## src/rtl/ne16_normquant_multiplier_pipe.sv

```systemverilog
// Multi-lane normalisation multiplier: signed accumulator x signed/unsigned factor, exact products,
// behind an elastic valid/ready pipeline of PIPE stages with bubble collapse and synchronous flush.
module ne16_normquant_multiplier_pipe #(
  parameter int NMS    = 8,
  parameter int ACC    = 32,
  parameter int NLANES = 4,
  parameter int PIPE   = 1
) (
  input  logic                         clk_i,
  input  logic                         rst_i,
  input  logic                         clear_i,
  input  logic                         signed_mode_i,
  input  logic                         in_valid_i,
  output logic                         in_ready_o,
  input  logic [NLANES-1:0]            lane_en_i,
  input  logic [NLANES*NMS-1:0]        norm_mult_i,
  input  logic [NLANES*ACC-1:0]        accumulator_i,
  output logic                         out_valid_o,
  input  logic                         out_ready_i,
  output logic [NLANES*(NMS+ACC+1)-1:0] product_o
);

  localparam int PW = NMS + ACC + 1;
  localparam int DW = NLANES * PW;

  logic [DW-1:0] prod_in;

  for (genvar k = 0; k < NLANES; k++) begin : g_lane
    logic signed [NMS:0]    fac;
    logic signed [ACC-1:0]  acc;
    logic signed [PW-1:0]   prod;

    // The extra factor bit carries the sign only in signed mode, so unsigned factors stay positive.
    assign fac  = {signed_mode_i & norm_mult_i[k*NMS+NMS-1], norm_mult_i[k*NMS +: NMS]};
    assign acc  = accumulator_i[k*ACC +: ACC];
    assign prod = PW'(fac) * PW'(acc);
    assign prod_in[k*PW +: PW] = lane_en_i[k] ? prod : '0;
  end

  if (PIPE == 0) begin : g_comb
    assign out_valid_o = in_valid_i;
    assign in_ready_o  = out_ready_i;
    assign product_o   = prod_in;
  end else begin : g_pipe
    logic [PIPE-1:0] valid_q;
    logic [DW-1:0]   data_q  [PIPE];
    logic [PIPE-1:0] ready;
    logic [PIPE-1:0] stage_v;
    logic [DW-1:0]   stage_d [PIPE];

    for (genvar s = 0; s < PIPE; s++) begin : g_stage
      if (s == 0) begin : g_first
        assign stage_v[s] = in_valid_i;
        assign stage_d[s] = prod_in;
      end else begin : g_next
        assign stage_v[s] = valid_q[s-1];
        assign stage_d[s] = data_q[s-1];
      end
      // Unrolled ready chain: a stage can move if the sink is ready or any later stage has a hole.
      assign ready[s] = out_ready_i | ~(&valid_q[PIPE-1:s]);
    end

    always_ff @(posedge clk_i or posedge rst_i) begin
      if (rst_i) begin
        valid_q <= '0;
        for (int s = 0; s < PIPE; s++) data_q[s] <= '0;
      end else if (clear_i) begin
        valid_q <= '0;
        for (int s = 0; s < PIPE; s++) data_q[s] <= '0;
      end else begin
        for (int s = 0; s < PIPE; s++) begin
          if (ready[s]) begin
            valid_q[s] <= stage_v[s];
            data_q[s]  <= stage_v[s] ? stage_d[s] : '0;
          end
        end
      end
    end

    assign in_ready_o  = ready[0] & ~clear_i;
    assign out_valid_o = valid_q[PIPE-1];
    assign product_o   = data_q[PIPE-1];
  end

endmodule

```

## config.mk

```make
export PLATFORM = ihp-sg13g2
export DESIGN_NAME = ne16_normquant_multiplier_pipe
export DESIGN_NICKNAME = d
export VERILOG_FILES = /design/src/rtl/ne16_normquant_multiplier_pipe.sv
export SDC_FILE = /design/constraint.sdc
export NUM_CORES = 2
export LEC_CHECK = 0
export ABC_CLOCK_PERIOD_IN_PS = 3800
export BUFFER_PORTS_ARGS = -buffer_cell sg13g2_buf_2
export CORE_UTILIZATION = 40
export DETAILED_ROUTE_END_ITERATION = 10
export MAX_ROUTING_LAYER = Metal4
export PLACE_DENSITY_LB_ADDON = 0.08
export SETUP_SLACK_MARGIN = 0.1
export SLEW_MARGIN = 20
export SYNTH_ARGS = -nofsm -noshare
export SYNTH_HDL_FRONTEND = slang
export SYNTH_SLANG_ARGS = --single-unit
```

## constraint.sdc

```tcl
create_clock -name clk_i -period 3.8 [get_ports clk_i]
set_input_delay 0.57 -clock clk_i [delete_from_list [all_inputs] [get_ports clk_i]]
set_output_delay 0.57 -clock clk_i [all_outputs]
set_load 0.03 [all_outputs]
```

## ihp-sg13g2_excerpts/config.mk

```make
# From ihp-sg13g2/config.mk (excerpt)
# A value set with ?= is a default, which the design's own settings replace.
export DONT_USE_CELLS += \
sg13g2_lgcp_1 \
sg13g2_sighold \
sg13g2_slgcp_1 \
sg13g2_dfrbp_2
export CORE_MARGIN ?= 17.5
export PLACE_DENSITY ?= 0.65
export MIN_ROUTING_LAYER    ?= Metal2
export MAX_ROUTING_LAYER    ?= Metal5
```

## ihp-sg13g2_excerpts/tech.lef

```lef
# From ihp-sg13g2/lef/sg13g2_tech.lef (excerpt)
LAYER Metal1
  TYPE ROUTING ;
  DIRECTION HORIZONTAL ;
  PITCH 0.42 ;
  WIDTH 0.16 ;
END Metal1
LAYER Metal2
  TYPE ROUTING ;
  DIRECTION VERTICAL ;
  PITCH 0.48 ;
  WIDTH 0.20 ;
END Metal2
LAYER Metal3
  TYPE ROUTING ;
  DIRECTION HORIZONTAL ;
  PITCH 0.42 ;
  WIDTH 0.20 ;
END Metal3
LAYER Metal4
  TYPE ROUTING ;
  DIRECTION VERTICAL ;
  PITCH 0.48 ;
  WIDTH 0.20 ;
END Metal4
LAYER Metal5
  TYPE ROUTING ;
  DIRECTION HORIZONTAL ;
  PITCH 0.42 ;
  WIDTH 0.20 ;
END Metal5
# From ihp-sg13g2/lef/sg13g2_stdcell.lef (excerpt)
SITE CoreSite
  CLASS CORE ;
  SIZE 0.48 BY 3.78 ;
END CoreSite
```

## ihp-sg13g2_excerpts/setRC.tcl

```tcl
# From ihp-sg13g2/setRC.tcl (excerpt)
# kohm/um and pF/um, for estimates until the routed wires are extracted.
set_layer_rc -layer Metal2 -resistance 2.53519E-03 -capacitance 1.69121E-04
set_layer_rc -layer Metal3 -resistance 1.54329E-03 -capacitance 1.82832E-04
set_layer_rc -layer Metal4 -resistance 6.31424E-04 -capacitance 1.66454E-04
set_layer_rc -layer Metal5 -resistance 6.84051E-04 -capacitance 8.57431E-05
set_wire_rc -signal -resistance 2.07259E-03 -capacitance 1.73072E-04
set_wire_rc -clock -resistance 2.48603E-03 -capacitance 1.44812E-04
```

## ihp-sg13g2_excerpts/cells.lib

```liberty
/* Excerpt of the cell library that the flow read, with its values unchanged. It holds, for a
   selection of cell families, the type with the most instances after synthesis. It also covers part
   of the worst setup path after layout. Delay tables are given for some arcs of that path. Where
   several tables fit an arc's edges, the slowest sets its delay; tables that set no delay on this
   path are left out. The other tables are samples, cut to their first index points. Other cells,
   attributes and tables are omitted. */
/* ihp-sg13g2/lib/sg13g2_stdcell_typ_1p20V_25C.lib */
library (sg13g2_stdcell_typ_1p20V_25C) {
  delay_model : table_lookup;
  capacitive_load_unit (1,pf);
  leakage_power_unit : "1pW";
  time_unit : "1ns";
  voltage_unit : "1V";
  nom_temperature : 25;
  nom_voltage : 1.2;
  operating_conditions (sg13g2_stdcell_typ_1p20V_25C) {
    process : 1;
    temperature : 25;
    voltage : 1.2;
  }
  power_lut_template (POWER_7x7ds1) {
    variable_1 : input_transition_time;
    variable_2 : total_output_net_capacitance;
  }
  lu_table_template (TIMING_DELAY_7x7ds1) {
    variable_1 : input_net_transition;
    variable_2 : total_output_net_capacitance;
  }
  cell (sg13g2_a22oi_1) {
    area : 10.8486;
    pin (Y) {
      direction : "output";
      function : "!((A1*A2)+(B1*B2))";
      max_capacitance : 0.3;
      timing () {
        related_pin : "A2";
        timing_sense : negative_unate;
        timing_type : combinational;
        when : "(A1 * B1)";
        cell_fall (TIMING_DELAY_7x7ds1) {
          index_1 ("0.0186, 0.0966, 0.174, 0.3294, 0.6408, 1.263, 2.5074");
          index_2 ("0.001, 0.0234, 0.039, 0.0648, 0.108, 0.18, 0.3");
          values ( \
            "0.0483823, 0.143352, 0.207556, 0.313234, 0.489833, 0.783476, 1.27286", \
            "0.0785711, 0.180684, 0.24529, 0.35105, 0.527692, 0.821877, 1.31111", \
            "0.0991092, 0.213344, 0.280313, 0.387183, 0.563914, 0.857796, 1.34772", \
            "0.128457, 0.267354, 0.341973, 0.455268, 0.635353, 0.929886, 1.41931", \
            "0.169431, 0.35269, 0.443231, 0.572798, 0.768603, 1.07312, 1.56514", \
            "0.22376, 0.479604, 0.596449, 0.759849, 0.99071, 1.33081, 1.84813", \
            "0.296955, 0.653392, 0.818748, 1.03711, 1.3335, 1.7479, 2.33821" \
          );
        }
      }
    }
    pin (A1) {
      direction : "input";
      capacitance : 0.00310361;
      rise_capacitance : 0.00308057;
      fall_capacitance : 0.00312665;
    }
    pin (A2) {
      direction : "input";
      capacitance : 0.00309569;
      rise_capacitance : 0.00314706;
      fall_capacitance : 0.00304433;
    }
    pin (B1) {
      direction : "input";
      capacitance : 0.00303787;
      rise_capacitance : 0.00317505;
      fall_capacitance : 0.0029007;
    }
    pin (B2) {
      direction : "input";
      capacitance : 0.00301539;
      rise_capacitance : 0.00307879;
      fall_capacitance : 0.002952;
    }
  }
  cell (sg13g2_buf_4) {
    area : 14.5152;
    pin (X) {
      direction : "output";
      function : "A";
      max_capacitance : 1.2;
      timing () {
        related_pin : "A";
        timing_sense : positive_unate;
        timing_type : combinational;
        cell_rise (TIMING_DELAY_7x7ds1) {
          index_1 ("0.0186, 0.0966, 0.174, 0.3294, 0.6408, 1.263, 2.5074");
          index_2 ("0.001, 0.0936, 0.156, 0.2592, 0.432, 0.72, 1.2");
          values ( \
            "0.0708627, 0.146472, 0.190494, 0.262318, 0.382614, 0.582578, 0.915767", \
            "0.112562, 0.189354, 0.233147, 0.305124, 0.425221, 0.625319, 0.958699", \
            "0.142069, 0.221334, 0.264958, 0.336668, 0.456993, 0.657009, 0.989728", \
            "0.186016, 0.270647, 0.313167, 0.384914, 0.504516, 0.704125, 1.03711", \
            "0.250398, 0.343617, 0.387176, 0.458528, 0.576566, 0.774763, 1.10751", \
            "0.343592, 0.452729, 0.497676, 0.567669, 0.685707, 0.882699, 1.21466", \
            "0.476174, 0.609273, 0.659483, 0.731131, 0.84833, 1.04444, 1.3752" \
          );
        }
      }
    }
    pin (A) {
      direction : "input";
      capacitance : 0.00370215;
      rise_capacitance : 0.0038592;
      fall_capacitance : 0.00354511;
    }
  }
  cell (sg13g2_nand2_1) {
    area : 7.2576;
    cell_leakage_power : 81.2456;
    pin (Y) {
      direction : "output";
      function : "!(A*B)";
      max_capacitance : 0.3;
      internal_power () {
        related_pin : "B";
        rise_power (POWER_7x7ds1) {
          index_1 ("0.0186, 0.0966, 0.174");
          index_2 ("0.001, 0.0234");
          values ( \
            "0.00191815, 0.00206323", \
            "0.00176814, 0.00192937", \
            "0.00188254, 0.00186873" \
          );
        }
      }
    }
    pin (A) {
      direction : "input";
      capacitance : 0.00288593;
      rise_capacitance : 0.00292764;
      fall_capacitance : 0.00284422;
    }
    pin (B) {
      direction : "input";
      capacitance : 0.00297812;
      rise_capacitance : 0.00309603;
      fall_capacitance : 0.0028602;
    }
  }
  cell (sg13g2_nor2_1) {
    area : 7.2576;
    cell_leakage_power : 82.9235;
    pin (Y) {
      direction : "output";
      function : "!(A+B)";
      max_capacitance : 0.3;
    }
    pin (A) {
      direction : "input";
      capacitance : 0.00304068;
      rise_capacitance : 0.00301218;
      fall_capacitance : 0.00306918;
    }
    pin (B) {
      direction : "input";
      capacitance : 0.00291906;
      rise_capacitance : 0.00299277;
      fall_capacitance : 0.00284534;
    }
  }
  cell (sg13g2_o21ai_1) {
    area : 9.072;
    cell_leakage_power : 126.64;
    pin (Y) {
      direction : "output";
      function : "!((A1+A2)*B1)";
      max_capacitance : 0.3;
    }
    pin (A1) {
      direction : "input";
      capacitance : 0.00337155;
      rise_capacitance : 0.00346418;
      fall_capacitance : 0.00327892;
    }
    pin (A2) {
      direction : "input";
      capacitance : 0.0033406;
      rise_capacitance : 0.00352754;
      fall_capacitance : 0.00315366;
    }
    pin (B1) {
      direction : "input";
      capacitance : 0.00320963;
      rise_capacitance : 0.00329962;
      fall_capacitance : 0.00311964;
    }
  }
  cell (sg13g2_xnor2_1) {
    area : 14.5152;
    cell_leakage_power : 194.767;
    pin (Y) {
      direction : "output";
      function : "!(A^B)";
      max_capacitance : 0.3;
      internal_power () {
        related_pin : "B";
        rise_power (POWER_7x7ds1) {
          index_1 ("0.0186, 0.0966");
          index_2 ("0.001, 0.0234, 0.039");
          values ( \
            "0.00795466, 0.0079216, 0.00774113", \
            "0.00761747, 0.00777512, 0.00773681" \
          );
        }
      }
    }
    pin (A) {
      direction : "input";
      capacitance : 0.00562179;
      rise_capacitance : 0.00565498;
      fall_capacitance : 0.0055886;
    }
    pin (B) {
      direction : "input";
      capacitance : 0.00508831;
      rise_capacitance : 0.00510961;
      fall_capacitance : 0.00506701;
    }
  }
}
```

# == Use of the excerpt's cells after synthesis ==
# synth_cell_usage
lib_cell,count,total_area_um2
nand2_1,1776,12889.5
xnor2_1,1547,22455.0
o21ai_1,995,9026.6
nor2_1,792,5748.0
a22oi_1,169,1833.4
buf_4,95,1378.9
other types (31),4568,51409.2
total,9942,104740.7

# == Slew, load and delay along the final worst setup path ==
# Extracted parasitics: loads include the wires, and delays are computed at the effective capacitance, not at the whole load.
# layout_launch
path_kind,input -> register
input_arrival_ns,0.5700
# layout_path_arcs
lib_cell,pins,edges,input_wire_delay_ns,input_slew_ns,load_cap_pF,arc_delay_ns,out_arrival_ns
buf_2,A -> X,rise -> rise,0.0000,0.0001,0.0324,0.0946,0.6646
buf_4,A -> X,rise -> rise,0.0008,0.0748,0.0104,0.1086,0.7740
buf_4,A -> X,rise -> rise,0.0001,0.0300,0.0430,0.1108,0.8849
a22oi_1,A2 -> Y,rise -> fall,0.0005,0.0577,0.0039,0.0762,0.9616
o21ai_1,A1 -> Y,fall -> rise,0.0000,0.0594,0.0109,0.1516,1.1132
xnor2_1,A -> Y,rise -> rise,0.0001,0.1407,0.0066,0.1332,1.2466
xnor2_1,A -> Y,rise -> rise,0.0000,0.1022,0.0147,0.1672,1.4139
xnor2_1,B -> Y,rise -> rise,0.0002,0.1554,0.0147,0.1824,1.5965
buf_1,A -> X,rise -> rise,0.0002,0.1604,0.0083,0.1220,1.7186
xor2_1,B -> X,rise -> rise,0.0002,0.0468,0.0066,0.1182,1.8370
and2_1,B -> X,rise -> rise,0.0001,0.0863,0.0106,0.1274,1.9644
a21o_1,A1 -> X,rise -> rise,0.0001,0.0568,0.0130,0.1362,2.1008
[23 not listed],n/a,n/a,n/a,n/a,n/a,n/a,n/a
buf_1,A -> X,fall -> fall,0.0000,0.0239,0.0059,0.0670,3.8007
buf_2,A -> X,fall -> fall,0.0001,0.0278,0.0088,0.0758,3.8765
buf_1,A -> X,fall -> fall,0.0002,0.0265,0.0043,0.0642,3.9408
buf_2,A -> X,fall -> fall,0.0000,0.0234,0.0115,0.0774,4.0183
buf_2,A -> X,fall -> fall,0.0002,0.0300,0.0076,0.0752,4.0937
buf_1,A -> X,fall -> fall,0.0002,0.0250,0.0072,0.0706,4.1644
buf_2,A -> X,fall -> fall,0.0001,0.0315,0.0098,0.0788,4.2434
buf_2,A -> X,fall -> fall,0.0002,0.0279,0.0106,0.0782,4.3218
buf_2,A -> X,fall -> fall,0.0002,0.0289,0.0116,0.0800,4.4020
nor2_2,B -> Y,fall -> rise,0.0002,0.0303,0.0089,0.0588,4.4610
xnor2_1,A -> Y,rise -> rise,0.0001,0.0542,0.0282,0.2282,4.6892
o21ai_1,A1 -> Y,rise -> fall,0.0009,0.2567,0.0050,0.1249,4.8151
# layout_capture
arrival_ns,4.8152
required_ns,4.0443
path_slack_ns,-0.7709

==> impl_results.md <==
* Setup TNS at -8.954 ns
* Slowest-stage cell, CP: xnor2_1
* Violated checks: fanout limit, setup timing
* Maxcap violations at 0
* N_taps at 0
* Leading cell types in the layout, fill and taps excluded: buf_1 (3363), nand2_1 (1750), xnor2_1 (1547)
* Nets at around 13000
* Final slew viol count at 0
* Crit-path max FO at 8
* Setup violations, final at 43
* Clock Latency Late Sink at ~0.36 ns
* Largest net degree at the start of global routing at 17
* Antenna-violating nets left at 0
* Crit share post-route at 120.3%
* Global-route track usage on Metal4 at 0.3884%
* Fin Hold WS at approximately 0.28 ns
* Vias per cell at between 5 and 6
* Max-fanout violation count at 1
* Syn nets at 10110
* Top cell by count, worst path: buf_1
* Metal3 GRT Util at 18.03%
* CP Launch Type: input pin
* Final Worst Setup Slack at -0.7709 ns
* First-pass GRT wire length at ~420000 um
* Metal2 Use GR at a little over a quarter
* Gr usage total at between 15 and 20%
* Distinct cells, synth at 37
* CP endpoint kind: flip-flop
* LEAKAGE at 8.651 uW
* Worst slew pin tran at 0.7091 ns
* IO Pins at ~340
* Core area at 260900 sq um
* Clock Skew at ~0.048 ns
* CP Class: in2reg
* Synth area leaders: xnor2_1 (21%), nand2_1 (12%), o21ai_1 (8.6%), dfrbpq_1 (7.6%), xor2_1 (6.3%)
* GR peak layer: Metal2
* Wire length per cell at between 20 and 25 um
* Starting density of the core at about 40%
* P per Cell Area at 238.0 nW/um^2
* Critical path data required time at 4.04 ns
* #FFs+latches synth at 162
* Root buffer cell: buf_16
* Layout fillers at 16780
* Share of cells above drive strength 1 at 7.855%
* Final GP Congestion at 0.6155
* Die area at 298900 sq um
* DR vias at 69400
* Syn. warnings at 1
* Synth top area share at 21.44%
* Cell row count at 135
* Layout Area Growth over Synthesis at 25.22%
* Width of the die at 546.7 um
* H-tree depth at 5
* Commonest non-fill, non-tap cell in the layout: buf_1
* Critical path data arrival time at ~4.8 ns
* CTS tree: built
* Rel. slew slack at 71.72%
* Cts bufs inserted at 49
* Chip height at 546.7 um
* Average size of a mapped cell at 10.54 sq um
* DP Wirelength at 225900 um
* Area leader, netlist: xnor2_1
* Number of global-route vias before repair at 67740
* Outcome: complete, but fails checks
* Drt first pass iters at 6
* Clk sinks at 162
* I/O Buffers at 335
* HP Class: reg2reg
* Maximum VDD drop at 10.98 mV
* Ant diodes at 0
* Final global-route overflow total at 0
* Remaining DRCs at 0
* Synthesized area at ~100000 sq um
* Post-route minimum period at 4.571 ns
* Final Hold Vio Count at 0
* Initial antenna violation count at 2
* Starting DRT DRC Count at 3156
* Max Freq at 0.2188 GHz
* Sequential area share after synthesis at 7.577%
* Cells after synthesis at 9942
* Clk slew on worst S/H paths at about 0.020 ns
* RSZ-0062 raised after global routing: yes
* Slowest stage delay, CP at 0.23 ns
* Maximum clock insertion buffer count at 3
* Routed WL at 266400 um
registers in the layout, indices dropped and copies added (netlist names):
signal and cells:
out_valid_o 1, product_o 161
synthesized netlist by cell type (all sizes together):
cell / n
and3: 41
a21o: 164
nor2: 793
and2: 364
or3: 51
nand4: 107
a22oi: 169
nand2b: 278
dfrbpq: 162
nor2b: 208
nor3: 115
or2: 301
and4: 22
mux2: 74
nand3: 177
inv: 254
or4: 4
xnor2: 1547
buf: 1174
a221oi: 87
o21ai: 995
xor2: 455
nand2: 1777
nand3b: 14
nor4: 32
a21oi: 577
through the flow:
step | instances | util (%) | setup slack (ns) | instance area, sq um | power [uW]
floorplan | 9942 | - | -0.1203 | 105000 | 19180
global placement | 12660 | 48.10 | -0.7542 | 125500 | 26560
detailed placement | 12660 | 48.10 | -0.8921 | 125500 | 26950
CTS | 12920 | 49.80 | -0.1628 | 129900 | 30760
global route | 13010 | 50.28 | -0.6336 | 131200 | 34260
finish | 13010 | 50.28 | -0.7709 | 131200 | 31220
logic make-up (layout without fill, tap and decap cells):
family	count (synthesis)	count (layout)	share of synthesized area (%)
DFF	162	162	7.577
muxes	74	74	1.282
and+or+nand+nor	4284	4284	33.44
xor gates and xnor gates	2002	2002	27.74
AOI/OAI and AO/OA	1992	1992	18.62
buffers and inverters	1428	4496	11.34
final timing paths:
| check | startpoint | endpoint | slack, ns | cells past startpoint |
|---|---|---|---|---|
| worst max-delay path | accumulator_i[32] | product_o[51] | -0.77 | 47 |
| worst min-delay path | product_o[27] | product_o[27] | 0.28 | 2 |
| worst max register to register | out_valid_o | product_o[66] | 1.73 | 7 |
| worst min register to register | product_o[27] | product_o[27] | 0.28 | 2 |
| max in group asynchronous | rst_i | product_o[16] | 1.95 | 5 |
| min in group asynchronous | rst_i | product_o[132] | 1.12 | 3 |
final cells by class:
cell class / count / area [sq um] / area share, %
Timing Repair Buffer: 4191 / 34080 / 25.98
Sequential cell: 162 / 7936 / 6.051
Clock buffer: 49 / 2223 / 1.695
Inverter: 254 / 1384 / 1.055
Multi-Input combinational cell: 8352 / 85530 / 65.21
Clock inverter: 2 / 10.89 / 0.008300
report_power, final:
part	switching [uW]	internal, uW
Sequential	148	2950
Clock	871	1870
Combinational	13400	12000
Total	14400	16800
routing by layer:
metal	up-vias	wire length (um)
Metal3	1380	114400
Metal4	0	9145
Metal1	38070	-
Metal5	-	0
Metal2	29950	142900
worst max-delay path: cells and delay by family:
family | cells | cell delay [ns]
buffers and inverters | 35 | 2.58
AOI/OAI and AO/OA | 5 | 0.62
xor gates and xnor gates | 5 | 0.83
and+or+nand+nor | 2 | 0.19
timing repair:
item | 4_1_cts | 5_1_grt
gates resized for setup | 118 | 124
hold buffers | 0 | 0
setup endpoints to repair | 47 | 66
gates cloned | 0 | 0
pin swaps | 166 | 183
setup buffers | 217 | 86
(Power assumes the default switching activity.)
